Note: the PDK is modified. The flow below ran on ASAP7 with modified .lib files, in which the cells' delays, pin capacitances and power were randomly rescaled. The results are therefore not those of the original ASAP7. The other PDK files (.lef, .gds, wire RC) are unchanged.

===== config.mk =====
export PLATFORM = asap7
export DESIGN_NAME = if_prefetch_queue
export DESIGN_NICKNAME = d
export VERILOG_FILES = /design/src/rtl/if_prefetch_queue.sv
export SDC_FILE = /design/constraint.sdc
export NUM_CORES = 1
export LEC_CHECK = 0
export BUFFER_PORTS_ARGS = -buffer_cell BUFx3_ASAP7_75t_R
export CORE_MARGIN = 0.75
export CORE_UTILIZATION = 45
export CORNER = WC
export CTS_CLUSTER_SIZE = 28
export DETAILED_ROUTE_END_ITERATION = 12
export GPL_TIMING_DRIVEN = 0
export PLACE_DENSITY = 0.72
export SLEW_MARGIN = 20
export SYNTH_ARGS = -nofsm -noshare
export SYNTH_HDL_FRONTEND = slang
export SYNTH_SLANG_ARGS = --single-unit
export WC_NLDM_LIB_FILES = /design/modified/asap7sc7p5t_AO_RVT_SS_nldm_211120.lib /design/modified/asap7sc7p5t_INVBUF_RVT_SS_nldm_220122.lib /design/modified/asap7sc7p5t_OA_RVT_SS_nldm_211120.lib /design/modified/asap7sc7p5t_SIMPLE_RVT_SS_nldm_211120.lib /design/modified/asap7sc7p5t_SEQ_RVT_SS_nldm_220123.lib

===== constraint.sdc =====
# times in ps, capacitances in fF
create_clock -name i_clk -period 1200 [get_ports i_clk]
set_input_delay 180 -clock i_clk [delete_from_list [all_inputs] [get_ports i_clk]]
set_output_delay 180 -clock i_clk [all_outputs]
set_load 5 [all_outputs]

===== src/rtl/if_prefetch_queue.sv =====
// Instruction prefetch queue: DEPTH-entry {addr, inst} FIFO feeding a registered IF/ID stage,
// with valid/ready fetch handshake, flush, empty-queue bypass and fill-level reporting.
module if_prefetch_queue #(
   parameter int unsigned                  InstDataBus = 32,
   parameter int unsigned                  InstAddrBus = 32,
   parameter int unsigned                  HoldFlagBus = 3,
   parameter int unsigned                  Depth       = 4,
   parameter logic [HoldFlagBus-1:0]       IfHoldLevel = 3'd1,
   parameter logic [InstDataBus-1:0]       NopInst     = 32'h00000001
) (
   input  logic                            i_clk,
   input  logic                            i_rst_n,
   input  logic                            i_fetch_valid,
   input  logic [InstDataBus-1:0]          i_fetch_data,
   input  logic [InstAddrBus-1:0]          i_fetch_addr,
   output logic                            o_fetch_ready,
   input  logic [HoldFlagBus-1:0]          i_hold_flag,
   input  logic                            i_flush,
   output logic                            o_inst_valid,
   output logic [InstDataBus-1:0]          o_inst_data,
   output logic [InstAddrBus-1:0]          o_inst_addr,
   output logic [$clog2(Depth):0]          o_level
);

   localparam int unsigned PtrW = $clog2(Depth);
   localparam int unsigned CntW = PtrW + 1;
   localparam int unsigned EntW = InstAddrBus + InstDataBus;
   localparam logic [CntW-1:0] FullCnt = CntW'(Depth);

   logic [EntW-1:0]        mem_q [Depth];
   logic [PtrW-1:0]        rd_ptr_q, rd_ptr_d;
   logic [PtrW-1:0]        wr_ptr_q, wr_ptr_d;
   logic [CntW-1:0]        count_q, count_d;
   logic                   valid_q, valid_d;
   logic [InstDataBus-1:0] data_q, data_d;
   logic [InstAddrBus-1:0] addr_q, addr_d;

   logic                   hold_en;
   logic                   push;
   logic                   pop;
   logic                   wr_en;
   logic [InstAddrBus-1:0] head_addr;
   logic [InstDataBus-1:0] head_data;

   // Ready depends only on registered occupancy, so a full queue refuses even while popping.
   assign o_fetch_ready = (count_q != FullCnt);
   assign hold_en       = (i_hold_flag >= IfHoldLevel);
   assign push          = i_fetch_valid & o_fetch_ready & ~i_flush;
   assign {head_addr, head_data} = mem_q[rd_ptr_q];

   always_comb begin
      count_d  = count_q;
      rd_ptr_d = rd_ptr_q;
      wr_ptr_d = wr_ptr_q;
      valid_d  = valid_q;
      data_d   = data_q;
      addr_d   = addr_q;
      pop      = 1'b0;
      wr_en    = 1'b0;
      if (i_flush) begin
         count_d  = '0;
         rd_ptr_d = '0;
         wr_ptr_d = '0;
         valid_d  = 1'b0;
         data_d   = NopInst;
         addr_d   = '0;
      end else begin
         // A push goes to the FIFO unless it can bypass straight into the empty output stage.
         wr_en = push & (hold_en | (count_q != '0));
         if (!hold_en) begin
            if (count_q != '0) begin
               pop      = 1'b1;
               valid_d  = 1'b1;
               data_d   = head_data;
               addr_d   = head_addr;
               rd_ptr_d = rd_ptr_q + PtrW'(1);
            end else if (push) begin
               valid_d = 1'b1;
               data_d  = i_fetch_data;
               addr_d  = i_fetch_addr;
            end else begin
               valid_d = 1'b0;
               data_d  = NopInst;
               addr_d  = '0;
            end
         end
         if (wr_en) begin
            wr_ptr_d = wr_ptr_q + PtrW'(1);
         end
         count_d = count_q + CntW'(wr_en) - CntW'(pop);
      end
   end

   always_ff @(posedge i_clk or negedge i_rst_n) begin
      if (!i_rst_n) begin
         count_q  <= '0;
         rd_ptr_q <= '0;
         wr_ptr_q <= '0;
         valid_q  <= 1'b0;
         data_q   <= NopInst;
         addr_q   <= '0;
      end else begin
         count_q  <= count_d;
         rd_ptr_q <= rd_ptr_d;
         wr_ptr_q <= wr_ptr_d;
         valid_q  <= valid_d;
         data_q   <= data_d;
         addr_q   <= addr_d;
      end
   end

   // Storage needs no reset: entries are only read once count_q marks them written.
   always_ff @(posedge i_clk) begin
      if (wr_en) begin
         mem_q[wr_ptr_q] <= {i_fetch_addr, i_fetch_data};
      end
   end

   assign o_inst_valid = valid_q;
   assign o_inst_data  = data_q;
   assign o_inst_addr  = addr_q;
   assign o_level      = count_q;

endmodule


===== asap7_excerpts/config.mk =====
# From asap7/config.mk (excerpt)
# A value set with ?= is a default, which the design's own settings replace.
export DONT_USE_CELLS          = *x1p*_ASAP7* *xp*_ASAP7*
export DONT_USE_CELLS          += SDF* ICG*
export PLACE_DENSITY ?= 0.60
export MIN_ROUTING_LAYER       ?= M2
export MIN_CLK_ROUTING_LAYER   ?= M4
export MAX_ROUTING_LAYER       ?= M7

===== asap7_excerpts/tech.lef =====
# From asap7/lef/asap7_tech_1x_201209.lef (excerpt)
LAYER M2
  TYPE ROUTING ;
  DIRECTION HORIZONTAL ;
  WIDTH 0.018 ;
  PITCH 0.045 0.036 ;
END M2
LAYER M3
  TYPE ROUTING ;
  DIRECTION VERTICAL ;
  PITCH 0.036 ;
  WIDTH 0.018 ;
END M3
LAYER M4
  TYPE ROUTING ;
  DIRECTION HORIZONTAL ;
  PITCH 0.048 ;
  WIDTH 0.024 ;
END M4
LAYER M5
  TYPE ROUTING ;
  DIRECTION VERTICAL ;
  PITCH 0.048 ;
  WIDTH 0.024 ;
END M5
LAYER M6
  TYPE ROUTING ;
  DIRECTION HORIZONTAL ;
  PITCH 0.064 ;
  WIDTH 0.032 ;
END M6
LAYER M7
  TYPE ROUTING ;
  DIRECTION VERTICAL ;
  PITCH 0.064 ;
  WIDTH 0.032 ;
  TYPE ROUTING ;
  DIRECTION VERTICAL ;
END M7
# From asap7/lef/asap7sc7p5t_28_R_1x_220121a.lef (excerpt)
SITE asap7sc7p5t
  CLASS CORE ;
  SIZE 0.054 BY 0.270 ;
END asap7sc7p5t

===== asap7_excerpts/setRC.tcl =====
# From asap7/setRC.tcl (excerpt)
# kohm/um and fF/um, for estimates until the routed wires are extracted.
set_layer_rc -layer M2 -resistance 4.62311E-02 -capacitance 1.84542E-01
set_layer_rc -layer M3 -resistance 3.63251E-02 -capacitance 1.53955E-01
set_layer_rc -layer M4 -resistance 2.03083E-02 -capacitance 1.89434E-01
set_layer_rc -layer M5 -resistance 1.93005E-02 -capacitance 1.71593E-01
set_layer_rc -layer M6 -resistance 1.18619E-02 -capacitance 1.76146E-01
set_layer_rc -layer M7 -resistance 1.25311E-02 -capacitance 1.47030E-01
set_wire_rc -signal -resistance 3.23151E-02 -capacitance 1.73323E-01
set_wire_rc -clock -resistance 5.13971E-02 -capacitance 1.44549E-01

===== asap7_excerpts/modified/cells.lib =====
/* modified .lib (not the original values) */
/* Excerpt of the modified library that the flow read. Cells: for some kinds of gate, the type with
   the most total area after synthesis of the first run. Some cells of the worst setup path after
   layout of the first run are included. Some of that path's arcs have their delay table, with only
   the index points near the path's slews and loads. Where several tables fit an arc's edges, the
   slowest sets its delay; tables that set no delay on this path are left out. The other tables are
   samples, cut to their first index points. All files have the units and conditions of the first.
   Other cells, attributes and tables are omitted. */
/* /design/modified/asap7sc7p5t_AO_RVT_SS_nldm_211120.lib (modified) */
library (asap7sc7p5t_AO_RVT_SS_nldm_211120) {
  delay_model : table_lookup;
  capacitive_load_unit (1,ff);
  leakage_power_unit : "1pW";
  time_unit : "1ps";
  voltage_unit : "1V";
  input_threshold_pct_fall : 50;
  input_threshold_pct_rise : 50;
  nom_voltage : 0.63;
  output_threshold_pct_fall : 50;
  output_threshold_pct_rise : 50;
  slew_lower_threshold_pct_fall : 10;
  slew_lower_threshold_pct_rise : 10;
  slew_upper_threshold_pct_fall : 90;
  slew_upper_threshold_pct_rise : 90;
  lu_table_template (delay_template_7x7_x1) {
    variable_1 : input_net_transition;
    variable_2 : total_output_net_capacitance;
  }
  power_lut_template (power_template_7x7_x1) {
    variable_1 : input_transition_time;
    variable_2 : total_output_net_capacitance;
  }
  cell (AO211x2_ASAP7_75t_R) {
    area : 0.23328;
    leakage_power () {
      value : 2790.31;
    }
    pin (Y) {
      direction : output;
      function : "(A1 * A2) + (B) + (C)";
      max_capacitance : 92.16;
      internal_power () {
        related_pin : "C";
        when : "(!A1 * !A2 * !B)";
        rise_power (power_template_7x7_x1) {
          index_1 ("5, 10, 20");
          index_2 ("1.44, 2.88");
          values ( \
            "0.207515, 0.217003", \
            "0.200527, 0.21015", \
            "0.190705, 0.199533" \
          );
        }
      }
    }
    pin (A1) {
      direction : input;
      capacitance : 0.970076;
    }
    pin (A2) {
      direction : input;
      capacitance : 0.913075;
    }
    pin (B) {
      direction : input;
      capacitance : 0.883202;
    }
    pin (C) {
      direction : input;
      capacitance : 0.928888;
    }
  }
  cell (AO21x1_ASAP7_75t_R) {
    area : 0.08748;
    pin (Y) {
      direction : output;
      function : "(A1 * A2) + (B)";
      max_capacitance : 46.08;
      timing () {
        related_pin : "A2";
        timing_sense : positive_unate;
        timing_type : combinational;
        cell_fall (delay_template_7x7_x1) {
          index_1 ("40, 80");
          index_2 ("0.72, 1.44");
          values ( \
            "24.9939, 27.9282", \
            "30.0932, 33.2642" \
          );
        }
      }
    }
    pin (A1) {
      direction : input;
      capacitance : 0.591682;
    }
    pin (A2) {
      direction : input;
      capacitance : 0.60749;
    }
    pin (B) {
      direction : input;
      capacitance : 0.608512;
    }
  }
}
/* /design/modified/asap7sc7p5t_INVBUF_RVT_SS_nldm_220122.lib (modified) */
library (asap7sc7p5t_INVBUF_RVT_SS_nldm_211120) {
  lu_table_template (delay_template_7x7_x1) {
    variable_1 : input_net_transition;
    variable_2 : total_output_net_capacitance;
  }
  cell (BUFx2_ASAP7_75t_R) {
    area : 0.0729;
    leakage_power () {
      value : 2583.68;
    }
    pin (Y) {
      direction : output;
      function : "A";
      max_capacitance : 92.16;
      timing () {
        related_pin : "A";
        timing_sense : positive_unate;
        timing_type : combinational;
        cell_fall (delay_template_7x7_x1) {
          index_1 ("40, 80, 160");
          index_2 ("11.52, 23.04");
          values ( \
            "60.848, 86.3819", \
            "71.7111, 97.2126", \
            "86.1298, 111.796" \
          );
        }
      }
    }
    pin (A) {
      direction : input;
      capacitance : 0.612865;
    }
  }
  cell (INVx1_ASAP7_75t_R) {
    area : 0.04374;
    leakage_power () {
      value : 891.019;
    }
    pin (Y) {
      direction : output;
      function : "!A";
      max_capacitance : 46.08;
      timing () {
        related_pin : "A";
        timing_sense : negative_unate;
        timing_type : combinational;
        cell_rise (delay_template_7x7_x1) {
          index_1 ("5, 10");
          index_2 ("0.72, 1.44, 2.88");
          values ( \
            "10.9296, 16.0856, 26.2666", \
            "12.8761, 18.0676, 28.2602" \
          );
        }
      }
    }
    pin (A) {
      direction : input;
      capacitance : 0.798697;
    }
  }
}
/* /design/modified/asap7sc7p5t_OA_RVT_SS_nldm_211120.lib (modified) */
library (asap7sc7p5t_OA_RVT_SS_nldm_211120) {
  lu_table_template (delay_template_7x7_x1) {
    variable_1 : input_net_transition;
    variable_2 : total_output_net_capacitance;
  }
  power_lut_template (power_template_7x7_x1) {
    variable_1 : input_transition_time;
    variable_2 : total_output_net_capacitance;
  }
  cell (OA21x2_ASAP7_75t_R) {
    area : 0.10206;
    leakage_power () {
      value : 4192.74;
    }
    pin (Y) {
      direction : output;
      function : "(A1 * B) + (A2 * B)";
      max_capacitance : 92.16;
      timing () {
        related_pin : "A1";
        timing_sense : positive_unate;
        timing_type : combinational;
        cell_rise (delay_template_7x7_x1) {
          index_1 ("5, 10");
          index_2 ("1.44, 2.88");
          values ( \
            "36.2368, 43.1994", \
            "38.0741, 45.0463" \
          );
        }
      }
      internal_power () {
        related_pin : "B";
        when : "(!A1 * A2)";
        rise_power (power_template_7x7_x1) {
          index_1 ("5, 10, 20");
          index_2 ("1.44, 2.88, 5.76");
          values ( \
            "0.145913, 0.152323, 0.158295", \
            "0.143872, 0.150056, 0.156131", \
            "0.140424, 0.146023, 0.15209" \
          );
        }
      }
    }
    pin (A1) {
      direction : input;
      capacitance : 0.518135;
    }
    pin (A2) {
      direction : input;
      capacitance : 0.548353;
    }
    pin (B) {
      direction : input;
      capacitance : 0.536924;
    }
  }
}
/* /design/modified/asap7sc7p5t_SIMPLE_RVT_SS_nldm_211120.lib (modified) */
library (asap7sc7p5t_SIMPLE_RVT_SS_nldm_211120) {
  lu_table_template (delay_template_7x7_x1) {
    variable_1 : input_net_transition;
    variable_2 : total_output_net_capacitance;
  }
  cell (AND2x2_ASAP7_75t_R) {
    area : 0.08748;
    leakage_power () {
      value : 3297.35;
    }
    pin (Y) {
      direction : output;
      function : "(A * B)";
      max_capacitance : 92.16;
      timing () {
        related_pin : "B";
        timing_sense : positive_unate;
        timing_type : combinational;
        cell_fall (delay_template_7x7_x1) {
          index_1 ("10, 20, 40, 80, 160");
          index_2 ("1.44, 2.88, 5.76, 11.52");
          values ( \
            "18.984, 21.9471, 26.9619, 36.1082", \
            "21.2364, 24.1979, 29.2243, 38.3731", \
            "25.7732, 28.6804, 33.6497, 42.7441", \
            "32.7923, 35.9665, 41.1387, 50.3449", \
            "42.4182, 45.834, 51.3054, 60.7549" \
          );
        }
      }
    }
    pin (A) {
      direction : input;
      capacitance : 0.420646;
    }
    pin (B) {
      direction : input;
      capacitance : 0.460965;
    }
  }
  cell (FAx1_ASAP7_75t_R) {
    area : 0.20412;
    leakage_power () {
      value : 3851.25;
    }
    pin (CON) {
      direction : output;
      function : "(!A * !B) + (!A * !CI) + (!B * !CI)";
      max_capacitance : 46.08;
      timing () {
        related_pin : "B";
        timing_sense : negative_unate;
        timing_type : combinational;
        when : "(!A * CI)";
        cell_rise (delay_template_7x7_x1) {
          index_1 ("5, 10, 20, 40");
          index_2 ("0.72, 1.44, 2.88");
          values ( \
            "21.4187, 27.8471, 40.4139", \
            "22.1852, 28.6339, 41.2702", \
            "23.9843, 30.4929, 43.3721", \
            "28.0628, 34.5675, 47.2666" \
          );
        }
      }
    }
    pin (SN) {
      direction : output;
      function : "(A * B * !CI) + (A * !B * CI) + (!A * B * CI) + (!A * !B * !CI)";
      max_capacitance : 46.08;
    }
    pin (A) {
      direction : input;
      capacitance : 1.53009;
    }
    pin (B) {
      direction : input;
      capacitance : 1.67419;
    }
    pin (CI) {
      direction : input;
      capacitance : 1.27045;
    }
  }
  cell (NAND2x1_ASAP7_75t_R) {
    area : 0.08748;
    leakage_power () {
      value : 1621.64;
    }
    pin (Y) {
      direction : output;
      function : "(!A) + (!B)";
      max_capacitance : 46.08;
      timing () {
        related_pin : "A";
        timing_sense : negative_unate;
        timing_type : combinational;
        cell_rise (delay_template_7x7_x1) {
          index_1 ("5, 10, 20");
          index_2 ("0.72, 1.44, 2.88");
          values ( \
            "16.7568, 22.0701, 32.4729", \
            "18.5974, 23.9564, 34.4023", \
            "22.5576, 27.8841, 38.3304" \
          );
        }
      }
    }
    pin (A) {
      direction : input;
      capacitance : 0.943397;
    }
    pin (B) {
      direction : input;
      capacitance : 0.942933;
    }
  }
  cell (NOR2x1_ASAP7_75t_R) {
    area : 0.08748;
    leakage_power () {
      value : 2150.52;
    }
    pin (Y) {
      direction : output;
      function : "(!A * !B)";
      max_capacitance : 46.08;
      timing () {
        related_pin : "A";
        timing_sense : negative_unate;
        timing_type : combinational;
        cell_rise (delay_template_7x7_x1) {
          index_1 ("5, 10");
          index_2 ("0.72, 1.44, 2.88");
          values ( \
            "16.4547, 21.9419, 32.7963", \
            "18.3806, 23.9085, 34.8075" \
          );
        }
      }
    }
    pin (A) {
      direction : input;
      capacitance : 0.996617;
    }
    pin (B) {
      direction : input;
      capacitance : 1.01299;
    }
  }
  cell (OR3x1_ASAP7_75t_R) {
    area : 0.08748;
    leakage_power () {
      value : 2547.69;
    }
    pin (Y) {
      direction : output;
      function : "(A) + (B) + (C)";
      max_capacitance : 46.08;
      timing () {
        related_pin : "C";
        timing_sense : positive_unate;
        timing_type : combinational;
        cell_fall (delay_template_7x7_x1) {
          index_1 ("10, 20, 40, 80");
          index_2 ("1.44, 2.88, 5.76");
          values ( \
            "45.8277, 54.1523, 68.4018", \
            "47.6659, 55.9721, 70.2144", \
            "51.0378, 59.3156, 73.593", \
            "56.6644, 65.1435, 79.5587" \
          );
        }
      }
    }
    pin (A) {
      direction : input;
      capacitance : 0.499753;
    }
    pin (B) {
      direction : input;
      capacitance : 0.464922;
    }
    pin (C) {
      direction : input;
      capacitance : 0.465396;
    }
  }
  cell (TIEHIx1_ASAP7_75t_R) {
    area : 0.04374;
    leakage_power () {
      value : 1.39936;
    }
    pin (H) {
      direction : output;
      function : "1";
    }
  }
  cell (XNOR2x2_ASAP7_75t_R) {
    area : 0.16038;
    leakage_power () {
      value : 4132.75;
    }
    pin (Y) {
      direction : output;
      function : "(A * B) + (!A * !B)";
      max_capacitance : 92.16;
      timing () {
        related_pin : "B";
        timing_sense : negative_unate;
        timing_type : combinational;
        when : "!A";
        cell_rise (delay_template_7x7_x1) {
          index_1 ("10, 20");
          index_2 ("1.44, 2.88, 5.76");
          values ( \
            "38.5603, 43.1693, 51.6373", \
            "41.1672, 45.7691, 54.2572" \
          );
        }
      }
    }
    pin (A) {
      direction : input;
      capacitance : 0.820994;
    }
    pin (B) {
      direction : input;
      capacitance : 0.7815;
    }
  }
}
/* /design/modified/asap7sc7p5t_SEQ_RVT_SS_nldm_220123.lib (modified) */
library (asap7sc7p5t_SEQ_RVT_SS_nldm_220123) {
  lu_table_template (delay_template_7x7) {
    variable_1 : input_net_transition;
    variable_2 : total_output_net_capacitance;
  }
  power_lut_template (passive_power_template_7x1) {
    variable_1 : input_transition_time;
  }
  cell (DFFASRHQNx1_ASAP7_75t_R) {
    area : 0.37908;
    pin (QN) {
      direction : output;
      function : "IQN";
      max_capacitance : 46.08;
      timing () {
        related_pin : "CLK";
        timing_sense : non_unate;
        timing_type : rising_edge;
        cell_fall (delay_template_7x7) {
          index_1 ("20, 40, 80");
          index_2 ("2.88, 5.76, 11.52, 23.04");
          values ( \
            "99.584, 118.28, 148.021, 200.943", \
            "105.876, 124.559, 154.331, 207.237", \
            "115.934, 134.636, 164.413, 217.272" \
          );
        }
      }
    }
    pin (CLK) {
      direction : input;
      capacitance : 0.390584;
    }
    pin (D) {
      direction : input;
      capacitance : 0.47503;
    }
    pin (RESETN) {
      direction : input;
      capacitance : 0.633622;
    }
    pin (SETN) {
      direction : input;
      capacitance : 0.923769;
    }
    ff (IQN,IQNN) {
      clear : "!SETN";
      clocked_on : "CLK";
      next_state : "!D";
      preset : "!RESETN";
    }
  }
  cell (DFFHQNx1_ASAP7_75t_R) {
    area : 0.2916;
    leakage_power () {
      value : 5792.76;
    }
    pin (QN) {
      direction : output;
      function : "IQN";
      max_capacitance : 46.08;
    }
    pin (CLK) {
      direction : input;
      capacitance : 0.401974;
      internal_power () {
        when : "(!D * !QN)";
        fall_power (passive_power_template_7x1) {
          index_1 ("5, 10, 20");
          values ( \
            "0.785265, 0.781606, 0.774477" \
          );
        }
      }
    }
    pin (D) {
      direction : input;
      capacitance : 0.472253;
    }
    ff (IQN,IQNN) {
      clocked_on : "CLK";
      next_state : "!D";
    }
  }
}

(results with the modified .lib)
; Word level (Yosys, flattened, before mapping)
; Memories as Yosys holds them, arrays and structs flattened.
; Index checks and enable logic that the tools add are counted.
; W data, S select, Z words.
[totals]
regBits = 72
mem_bits_rw = 256
output_inout_bits = 69
mem_count = 1
in_bits = 71
[op_classes]
order_cmp = 1
bitwise_logic = 5
n_eq_ne = 2
muxes = 24
n_addsub = 4
reduce_logical = 4
[mem_list]
columns = memory, depth, width, read_ports, rd_ports_with_merged_regs, wr, line
row1 = mem_q, 4, 64, 1, 0, 1, 30  ; logic [EntW-1:0] mem_q [Depth];
[op_table]
columns = op, n
row1 = $mux W32, 8
row2 = $mux W1, 10
row3 = $mux W2, 5
row4 = $add A2 B1 Y2 const B, 2
row5 = $reduce_bool A2 Y1, 2
row6 = $add A3 B1 Y3, 1
row7 = $and A1 B1 Y1, 3
row8 = $ge A3 B1 Y1 const B, 1
row9 = $mux W3, 1
row10 = $ne A3 B3 Y1 const B, 1
row11 = $reduce_bool A3 Y1, 1
row12 = $sub A3 B1 Y3, 1
row13 = $ne A2 B2 Y1 const B, 1
row14 = $reduce_and A2 Y1, 1
row15 = $not A1 Y1, 1
row16 = $or A1 B1 Y1, 1

; Depth between registers and ports, before layout
; Gate-level depths: netlist of the first run.
[depth]
ltp_word = 7
mapped_depth = 10
depth_no_buf = 8

; Worst setup path after synthesis of the first run
; OpenSTA, ideal clock, no wires.
[synth_path]
kind = input to register
from = in i_fetch_valid
to = reg count_q[2], in the netlist o_level[2]
arrival_time_ps = 522.3
slack_ps = 648.2
t_required_ps = 1170.5
path_stages = 10
n_path_buf = 2
cell_sequence = INVx1 -> OR3x1 -> BUFx2 -> BUFx2 -> AO21x1 -> AND2x2 -> FAx1 -> XNOR2x2 -> XNOR2x2 -> AND2x2
[synth_via]
elab_chain_cells = 6
[synth_lines]
columns = item, line
row1 = start: declaration, 13  ; input logic i_fetch_valid,
row2 = $and A1 B1 Y1 (2 in series), 48  ; assign push = i_fetch_valid & o_fetch_ready & ~i_flush;
row3 = $and A1 B1 Y1, 69  ; wr_en = push & (hold_en | (count_q != '0));
row4 = $add A3 B1 Y3, 90  ; count_d = count_q + CntW'(wr_en) - CntW'(pop);
row5 = $sub A3 B1 Y3, 90
row6 = $mux W3, 60  ; if (i_flush) begin
row7 = net count_d[2], 33  ; logic [CntW-1:0] count_q, count_d;
row8 = end signal: assignment, 103  ; count_q <= count_d;
row9 = end: declaration, 33
; The timed path passes the listed nets, and every way through them passes these cells.
; A chain may end at the register's enable or synchronous reset.

; Worst setup path after layout of the first run
[layout_path]
from = reg count_q[1], in the netlist o_level[1]
to = reg count_q[2], in the netlist o_level[2]
[layout_via]
elab_chain_cells = 7
elab_cells_between_ends = 12
[layout_lines]
columns = item, line
row1 = $ne A3 B3 Y1, 46  ; assign o_fetch_ready = (count_q != FullCnt);
row2 = $and A1 B1 Y1 (2 in series), 48
row3 = $and A1 B1 Y1, 69
row4 = $add A3 B1 Y3, 90
row5 = $sub A3 B1 Y3 *, 90
row6 = $mux W3 *, 60
row7 = net count_d[2], 33
; Mark *: on every way through the listed nets, which the timed path passes. The rest lies on a longest branch. The select of a mux whose other input is x is not followed.

; Use of the excerpt's cells after synthesis of the first run
[synth_cells_by_type]
columns = lib_cell, n, area_um2
row1 = DFFHQNx1, 256, 74.650
row2 = AO211x2, 192, 44.790
row3 = DFFASRHQNx1, 72, 27.294
row4 = AO21x1, 254, 22.220
row5 = OA21x2, 192, 19.596
row6 = INVx1, 325, 14.216
row7 = BUFx2, 171, 12.466
row8 = NAND2x1, 70, 6.124
row9 = NOR2x1, 64, 5.599
row10 = OR3x1, 9, 0.787
row11 = AND2x2, 8, 0.700
row12 = XNOR2x2, 3, 0.481
row13 = FAx1, 1, 0.204
row14 = TIEHIx1, 1, 0.044
row15 = other types (15), 233, 28.839
row16 = all cells, 1851, 258.008

; Slew, load and delay along the final worst setup path of the first run
; With extracted wires. A load is pins plus wire; the timer also models wire resistance, so a delay can differ from the table's value at that load.
[layout_launch]
kind = register to register
launch_clock_arrival_ps = 115.4
[layout_path_arcs]
columns = lib_cell, pins, edges, wire_delay_in_ps, in_slew_ps, output_load_fF, arc_delay_ps
row1 = DFFASRHQNx1, CLK to QN, rise to fall, 0.0, 21.8, 7.57, 127.6
row2 = AND2x2, B to Y, fall to fall, 1.0, 98.3, 4.74, 41.3
row3 = OR3x1, C to Y, fall to fall, 0.5, 22.5, 3.35, 58.5
row4 = BUFx2, A to Y, fall to fall, 0.3, 42.3, 12.53, 62.5
row5 = BUFx2, A to Y, fall to fall, 3.0, 67.7, 13.47, 68.9
row6 = AO21x1, A2 to Y, fall to fall, 1.0, 75.3, 0.68, 29.3
row7 = AND2x2, B to Y, fall to fall, 0.1, 11.3, 1.77, 19.9
row8 = FAx1, B to CON, fall to rise, 0.1, 10.9, 0.82, 23.3
row9 = XNOR2x2, B to Y, rise to fall, 0.0, 47.7, 0.76, 53.0
row10 = XNOR2x2, B to Y, fall to rise, 0.1, 15.2, 0.53, 37.0
row11 = AND2x2, B to Y, rise to rise, 0.0, 12.5, 0.53, 16.9
[layout_capture]
arrival_time_ps = 659.8
t_required_ps = 1287.5
slack_ps = 627.6

(results with the modified .lib)
==> impl_metrics.json, run 1 <==
{
  "areaGrowthSynthToFinish_pct": 10.5,
  "nFillCells": 2701,
  "crit_path_end_kind": "flip-flop",
  "yosysSeqAreaShare": 0.395,
  "p_total_mw": 1.37,
  "cts_buffers": 17,
  "grt_pass1_wl_um": 9370,
  "fin_crit_sh": 0.477,
  "cts.sinks": 328,
  "synth-seq-cells": 328,
  "drt_wl_total_um": 6320,
  "die_h_um": 25.4,
  "initial_core_util": 0.454,
  "row_count": 88,
  "cap_violations": 0,
  "r2r_cells": 10,
  "drt_iter0_markers": 401,
  "core_area_um2": 568,
  "vias": 18360,
  "die-area_um2": 647,
  "antenna_left": 0,
  "crit_buf_inv": 2,
  "crit_family": "simple AND/OR/NAND/NOR gates",
  "critPathLaunch": "o_level[1]",
  "cp_cell_sequence": "AND2x2 > OR3x1 > BUFx2 > BUFx2 > AO21x1 > AND2x2 > FAx1 > XNOR2x2 > XNOR2x2 > AND2x2",
  "crit_path_frequent_cell": "AND2x2",
  "htreeDepth": 1,
  "synth.distinct_cells": 29,
  "holdBufCountCts": 0,
  "power_density_nw_per_um2": 4800,
  "synth.avg_cell_area_um2": 0.139,
  "cts_buffer_depth": 3,
  "dp_worst_setup_slack_ps": 562,
  "place_hpwl_um": 4420,
  "tns_ps": 0,
  "postSynthCellCount": 1851,
  "worst_slack_ps": 628,
  "crit_cells": 10,
  "avgViaCountPerCell": 8.10,
  "hold_path_class": "primary input to asynchronous set/reset pin",
  "endpoint": "o_level[2]",
  "rsz0062_at_grt": "no",
  "nets": 2155,
  "rrSetupSlack_ps": 628,
  "skew_ps": 12.5,
  "diodes": 0,
  "post-cts-setup-buffer-count": 0,
  "path_max_fanout": 10,
  "maxSlewHeadroom": 0.391,
  "setup_viol_count_final": 0,
  "holdWs_ps": 67.1,
  "grt_usage": 0.115,
  "critPathKind": "flip-flop to flip-flop",
  "gp_congestion": 0.581,
  "slew_violations": 0,
  "cp_data_required_time_ps": 1287,
  "clkTransAtPathRegs_ps": 22,
  "wl_m3_um": 3140,
  "rr_startpoint": "o_level[1]",
  "synth.yosys.warnings": 1,
  "tightest_slew_ps": 195,
  "worst_setup_path_start_kind": "flip-flop",
  "clockRootBuffer": "BUFx8",
  "arrival_ps": 660,
  "grt_pass1_vias": 16780,
  "portBuffers": 139,
  "clk-insertion-delay-late_ps": 117,
  "syn-cell-area_um2": 258,
  "grt_max_degree": 73,
  "die_w_um": 25.4,
  "leakage_nw": 5310,
  "min_period_ps": 572,
  "first_pass_iters": 4,
  "maxClockFrequency_ghz": 1.75,
  "ir_worst_vdd_v": 0.00170,
  "finalHoldViolations": 0,
  "r2r-end": "o_level[2]",
  "tritoncts": "built",
  "drc": 0,
  "ioPinCount": 140,
  "wl_m2_um": 2310,
  "status": "finished clean",
  "detailroute.wirelength.m4_um": 758,
  "crit_path_top_delay_cell": "DFFASRHQNx1",
  "post_cts_resized": 0,
  "grt_overflow": 0,
  "layout-drive-gt1-share": 0.425,
  "wire_per_inst_um": 2.79,
  "cpPeakStageDelay_ps": 128
}
-- routing by layer --
| layer | vias up | share of wire | track usage |
|---|---|---|---|
| M1 | 6758 | - | - |
| M5 | 0 | 0.018 | 0.0143 |
| M2 | 10215 | 0.36 | 0.271 |
| M7 | - | 0 | 0 |
| M6 | 0 | 0 | 0 |
| M3 | 1272 | 0.50 | 0.244 |
| M4 | 115 | 0.12 | 0.0259 |
-- synth_stat cells --
cell / instances / area, µm²
TIEHIx1: 1 / 0.0437
DFFASRHQNx1: 72 / 27.3
DFFHQNx1: 256 / 74.6
FAx1: 1 / 0.204
AO32x1: 63 / 7.35
AND4x2: 1 / 0.117
OA211x2: 136 / 15.9
INVx2: 2 / 0.117
INVx1: 325 / 14.2
OR4x1: 2 / 0.204
AO221x1: 1 / 0.146
AO211x2: 192 / 44.8
AND4x1: 1 / 0.102
INVx5: 1 / 0.102
XNOR2x2: 3 / 0.481
XOR2x2: 1 / 0.160
AOI21x1: 3 / 0.350
OAI21x1: 2 / 0.233
NOR2x1: 64 / 5.60
AO21x1: 254 / 22.2
NOR3x1: 1 / 0.160
BUFx12f: 13 / 3.41
BUFx3: 1 / 0.0875
BUFx2: 171 / 12.5
OA21x2: 192 / 19.6
AND3x1: 5 / 0.437
OR3x1: 9 / 0.787
NAND2x1: 70 / 6.12
AND2x2: 8 / 0.700
-- flip-flops by register name (all words and copies together), names as in the netlist --
register      count
mem_q           256
rd_ptr_q          2
o_inst_addr      32
o_level           3
wr_ptr_q          2
o_inst_data      32
o_inst_valid      1
-- worst register-to-register path, delay by kind of cell, from the launching register on --
family / cells / stage delay, ps
xor+xnor: 2 / 90
fa+ha+maj: 1 / 23
compound gates: 1 / 30
simple gates: 4 / 138
flops: 1 / 128
buf+inv: 2 / 135
-- how the worst min path moves through the flow --
stage | startpoint | end | slack, ps | depth (start not counted)
global placement | mem_q[0][0] | mem_q[0][0] | 68 | 1
CTS | mem_q[0][0] | mem_q[0][0] | 69 | 1
floorplan | mem_q[0][0] | mem_q[0][0] | 65 | 1
global route | i_rst_n | o_inst_addr[7] | 60 | 1
finish | i_rst_n | o_inst_addr[5] | 67 | 1
detailed placement | mem_q[0][0] | mem_q[0][0] | 68 | 1
-- final cells by class --
type                            instances  area (µm²)  share of cell area
Tie cell                               72        3.15              0.0110
Sequential cell                       328         102               0.358
Inverter                              328        14.4              0.0506
Clock inverter                          3       0.160            0.000563
Tap cell                              176        5.13              0.0180
Multi-Input combinational cell       1009         126               0.441
Timing Repair Buffer                  142        12.9              0.0454
Clock buffer                           25        5.73              0.0201
Buffer                                185        16.0              0.0560
-- report_power, final --
| part | internal, mW | total (mW) | switching, mW |
|---|---|---|---|
| clock network | 0.0906 | 0.173 | 0.0824 |
| registers | 0.727 | 0.789 | 0.0597 |
| logic | 0.240 | 0.405 | 0.162 |
-- logic make-up after synthesis --
logic type,Yosys count,share of synthesized area
and+or+nand+nor,161,0.0552
AOI/OAI and AO/OA,843,0.428
DFF,328,0.395
buffers and inverters,513,0.118
xor gates and xnor gates,4,0.00249
adders and majority gates,1,0.000791
other,1,0.000170
-- through the flow --
stage               utilization  area [µm²]  cells
global route              0.502         285   2268
finish                    0.502         285   2268
global placement          0.490         278   2237
CTS                       0.500         284   2265
floorplan                     -         261   1922
detailed placement        0.490         278   2237
-- cell usage in the layout (no fill, tap or decap), types with 9 or more instances in the layout --
cell	instances
AO21x1	254
OA211x2	136
DFFASRHQNx1	72
AO32x1	63
NOR2x1	64
OR3x1	9
TIEHIx1	72
OA21x2	192
NAND2x1	70
BUFx3	139
BUFx2	176
DFFHQNx1	256
BUFx12f	14
AO211x2	192
INVx1	327
BUFx16f	15
No activity file was read; power rests on OpenSTA's default activity.
==> run 2, diff against run 1 <==
clock period = 540 ps   (was 1200 ps; I/O delays follow)
(results with the modified .lib)
==> run 2 against run 1 <==
  * Hold slack lost 62 ps
  * Global-route usage barely moved
  * Wire length is 0.13% lower
  * Fmax is 12% higher
  * Critical endpoint unchanged
  * Largest power group unchanged
  * Cell count increased by 0.13%
  * Clock skew shrank 1.7 ps
  * Non-clock buffer count rose by 3
  * Clock-buffer cell count unchanged
  * Power grew 120%
  * Design area about the same
  * Worst setup slack worse by 600 ps
==> impl_metrics.json, run 2 (synthesis results as in run 1) <==
{
  "status": "finished clean",
  "drt_iter0_markers": 399,
  "cts_buffer_depth": 3,
  "row_count": 88,
  "path_max_fanout": 10,
  "cts_buffers": 17,
  "grt_max_degree": 73,
  "rsz0062_at_grt": "no",
  "ioPinCount": 140,
  "rrSetupSlack_ps": 27,
  "multi_input_area_um2": 126,
  "drt_wl_total_um": 6320,
  "die-area_um2": 647,
  "gp_congestion": 0.581,
  "finalHoldViolations": 0,
  "final_common_cell": "INVx1",
  "slew_violations": 0,
  "grt_pass1_wl_um": 9370,
  "place_hpwl_um": 4420,
  "leakage_nw": 5320,
  "cpPeakStageDelay_ps": 85,
  "skew_ps": 10.8,
  "fin_crit_sh": 0.949,
  "arrival_ps": 600,
  "areaGrowthSynthToFinish_pct": 10.6,
  "post_cts_resized": 0,
  "worst_setup_path_start_kind": "flip-flop",
  "vias": 18299,
  "first_pass_iters": 4,
  "clk-insertion-delay-late_ps": 116,
  "diodes": 0,
  "maxClockFrequency_ghz": 1.95,
  "grt_pass1_vias": 16791,
  "tightest_slew_ps": 193,
  "grt_usage": 0.115,
  "layout-drive-gt1-share": 0.426,
  "crit_path_top_delay_cell": "DFFASRHQNx1",
  "drc": 0,
  "mostFrequentLayoutCells": "327 x INVx1, 256 x DFFHQNx1, 254 x AO21x1",
  "antenna_left": 0,
  "grt_overflow": 0,
  "crit_path_end_kind": "flip-flop",
  "die_h_um": 25.4,
  "nets": 2158,
  "largest_reg_flops": 256,
  "ir_worst_vdd_v": 0.00378,
  "initial_core_util": 0.454,
  "cap_violations": 0,
  "holdWs_ps": 5.48,
  "tritoncts": "built",
  "final-seq-area_um2": 102,
  "portBuffers": 139,
  "clockRootBuffer": "BUFx8",
  "htreeDepth": 1,
  "cp_data_required_time_ps": 628,
  "cts.sinks": 328,
  "clkTransAtPathRegs_ps": 25,
  "hold_path_class": "primary input to flip-flop",
  "critPathKind": "flip-flop to flip-flop",
  "final_cells": 2271,
  "cp_cell_sequence": "BUFx2 > INVx2 > OA211x2 > BUFx2 > OR3x1 > FAx1 > XNOR2x2 > XNOR2x2 > AND2x2",
  "top_register": "mem_q",
  "avgViaCountPerCell": 8.06,
  "dp.cells": 2237,
  "power_density_nw_per_um2": 10600,
  "min_period_ps": 513,
  "setup_viol_count_final": 0,
  "maxSlewHeadroom": 0.395,
  "core_area_um2": 568,
  "die_w_um": 25.4,
  "wire_per_inst_um": 2.78,
  "nFillCells": 2702
}
[run 2: final timing paths]
check,depth (start not counted),from,end
worst min-delay path,3,i_fetch_data[14],o_inst_data[14]
worst max-delay path,9,o_level[1],o_level[2]
worst max register to register,9,o_level[1],o_level[2]
worst min register to register,1,mem_q[0][0],mem_q[0][0]
min in group asynchronous,3,i_rst_n,o_inst_data[30]
max in group asynchronous,4,i_rst_n,o_inst_data[4]
[run 2: timing repair]
action,CTS,global route
setup buffers,1,0
hold buffers,1,2
setup endpoints to repair,1,1
endpoints found under the hold margin,2,14
pin swaps,0,0
[run 2: power breakdown]
group          leakage, nW  internal (mW)  switching [mW]
sequential            1650           1.62           0.132
clock                  166          0.201           0.183
combinational         3500          0.533           0.361
total                 5320           2.35           0.675
[run 2: worst max-delay path: cells and delay by family (launching register included)]
family | cells | cell delay, ps
compound gates | 1 | 85
xor+xnor | 2 | 88
simple gates | 2 | 68
flops | 1 | 85
fa+ha+maj | 1 | 24
buf+inv | 3 | 134
[run 2: stage by stage]
step	power [mW]	area (µm²)	util	TNS, ps	setup slack, ps
after floorplan	2.53	261	-	0	28.2
after global placement	2.65	278	0.490	-16.3	-16.3
after detailed placement	2.67	278	0.490	-21.0	-21.0
after CTS	3.03	284	0.500	0	2.07
after global routing	3.09	285	0.502	0	16.7
final	3.03	285	0.502	0	27.4
[run 2: area by class of cell]
cell class              count  share of cell area
inverters                 328              0.0506
clock buffers              25              0.0201
tie cells                  72              0.0110
plain buffers             184              0.0557
repair buffers            146              0.0464
flip-flops and latches    328               0.357
clock inverters             3            0.000562
multi-input cells        1009               0.440
well taps                 176              0.0180
[run 2: per-layer routing]
metal  wire (µm)  vias to the layer above  share of wire  global-route usage
M1             -                     6764              -                   -
M2          2300                    10139           0.36               0.270
M3          3140                     1272           0.50               0.244
M4           762                      122           0.12              0.0262
M5           112                        2          0.018              0.0143
M6             0                        0              0                   0
M7             0                        -              0                   0
==> run 3, diff against run 2 <==
MAX_ROUTING_LAYER = M5   (was unset)
(results with the modified .lib)
==> run 3 against run 2 <==
  * Wire length about the same
  * Critical endpoint unchanged
  * Die area stayed put
  * Via count about the same
==> impl_metrics.json, run 3 (synthesis results as in run 1) <==
{
  "power_density_nw_per_um2": 10600,
  "clkTransAtPathRegs_ps": 25,
  "drt_wl_total_um": 6320,
  "cpPeakStageDelay_ps": 86,
  "maxClockFrequency_ghz": 1.95,
  "fin_crit_sh": 0.951,
  "hold_path_class": "primary input to flip-flop",
  "ir_worst_vdd_v": 0.00377,
  "die-area_um2": 647,
  "post_cts_resized": 0,
  "core_area_um2": 568,
  "die_w_um": 25.4,
  "cap_violations": 0,
  "wl_m2_um": 2350,
  "place_hpwl_um": 4420,
  "wl_m3_um": 3140,
  "antenna_left": 0,
  "nets": 2158,
  "rsz0062_at_grt": "no",
  "cts.sinks": 328,
  "cts_buffers": 17,
  "die_h_um": 25.4,
  "cts_buffer_depth": 3,
  "diodes": 0,
  "avgViaCountPerCell": 8.05,
  "wire_per_inst_um": 2.78,
  "slew_violations": 0,
  "tritoncts": "built",
  "crit_path_end_kind": "flip-flop",
  "leakage_nw": 5320,
  "ioPinCount": 140,
  "status": "finished clean",
  "skew_ps": 11.3,
  "grt_overflow": 0,
  "gp_congestion": 0.637,
  "cp_cell_sequence": "BUFx2 > INVx2 > OA211x2 > BUFx2 > OR3x1 > FAx1 > XNOR2x2 > XNOR2x2 > AND2x2",
  "grt_usage": 0.150,
  "grt_pass1_vias": 16738,
  "crit_family": "buffers and inverters",
  "grt_pass1_wl_um": 9370,
  "nFillCells": 2703,
  "portBuffers": 139,
  "finalHoldViolations": 0,
  "final_common_cell": "INVx1",
  "tightest_slew_ps": 193,
  "drc": 0,
  "maxSlewHeadroom": 0.398,
  "path_max_fanout": 10,
  "top_register": "mem_q",
  "tns_ps": 0,
  "largest_reg_flops": 256,
  "areaGrowthSynthToFinish_pct": 10.6,
  "clockRootBuffer": "BUFx8",
  "setup_viol_count_final": 0,
  "critPathKind": "flip-flop to flip-flop",
  "layout-drive-gt1-share": 0.426,
  "holdWs_ps": 4.68,
  "mostFrequentLayoutCells": "327 x INVx1, 256 x DFFHQNx1, 254 x AO21x1",
  "drt_iter0_markers": 446,
  "row_count": 88,
  "worst_setup_path_start_kind": "flip-flop",
  "crit_buf_inv": 3,
  "grt_max_degree": 73,
  "first_pass_iters": 4,
  "min_period_ps": 514,
  "detailroute.wirelength.m4_um": 705,
  "clk-insertion-delay-late_ps": 117,
  "vias": 18292,
  "initial_core_util": 0.454,
  "cp_data_required_time_ps": 628,
  "htreeDepth": 1,
  "crit_path_top_delay_cell": "DFFASRHQNx1",
  "arrival_ps": 601
}
run 3: cell counts in the layout (fill, tap and decap cells not counted):
Identical to the previous run, type by type.
run 3: final cells by class:
cell class	count	area, µm²	area share
multi-input cells	1009	126	0.440
well taps	176	5.13	0.0180
plain buffers	184	15.9	0.0557
inverters	328	14.4	0.0506
repair buffers	146	13.2	0.0464
clock inverters	3	0.160	0.000562
tie cells	72	3.15	0.0110
clock buffers	25	5.73	0.0201
flip-flops and latches	328	102	0.357
run 3: metrics by stage:
stage | util | area (µm²) | setup slack (ps) | instances | power (mW)
after floorplan | - | 261 | 28.2 | 1922 | 2.53
after global placement | 0.490 | 278 | -16.4 | 2237 | 2.65
after detailed placement | 0.490 | 278 | -21.1 | 2237 | 2.67
after CTS | 0.500 | 284 | 2.00 | 2267 | 3.03
after global routing | 0.502 | 285 | 16.8 | 2271 | 3.09
final | 0.502 | 285 | 26.5 | 2271 | 3.03
run 3: layer usage:
metal / share of wire / vias up / track usage
M1: - / 6764 / -
M2: 0.37 / 10182 / 0.273
M3: 0.50 / 1222 / 0.244
M4: 0.11 / 124 / 0.0241
M5: 0.018 / 0 / 0.0145
M6: 0 / 0 / -
M7: 0 / - / -
run 3: final timing paths:
kind	from	endpoint	slack (ps)	cells after the start
min	i_fetch_data[14]	o_inst_data[14]	5	3
max	o_level[1]	o_level[2]	26	9
max in group asynchronous	i_rst_n	o_inst_data[7]	433	4
min reg2reg	mem_q[0][0]	mem_q[0][0]	70	1
min in group asynchronous	i_rst_n	o_inst_data[30]	15	3
max reg2reg	o_level[1]	o_level[2]	26	9
run 3: worst min-delay path: stages:
cell    delay (ps)
BUFx3           25
AO32x1          23
AO21x1          17
run 3: power by group:
group | switching, mW | leakage [nW] | internal, mW | total [mW]
clock | 0.183 | 166 | 0.201 | 0.384
combinational | 0.361 | 3500 | 0.533 | 0.897
sequential | 0.132 | 1650 | 1.62 | 1.75
run 3: timing repair:
item                       in CTS  in global routing
hold buffers                    1                  2
setup buffers                   1                  0
setup endpoints to repair       1                  1
hold endpoints to repair        2                 10
gates cloned                    0                  0
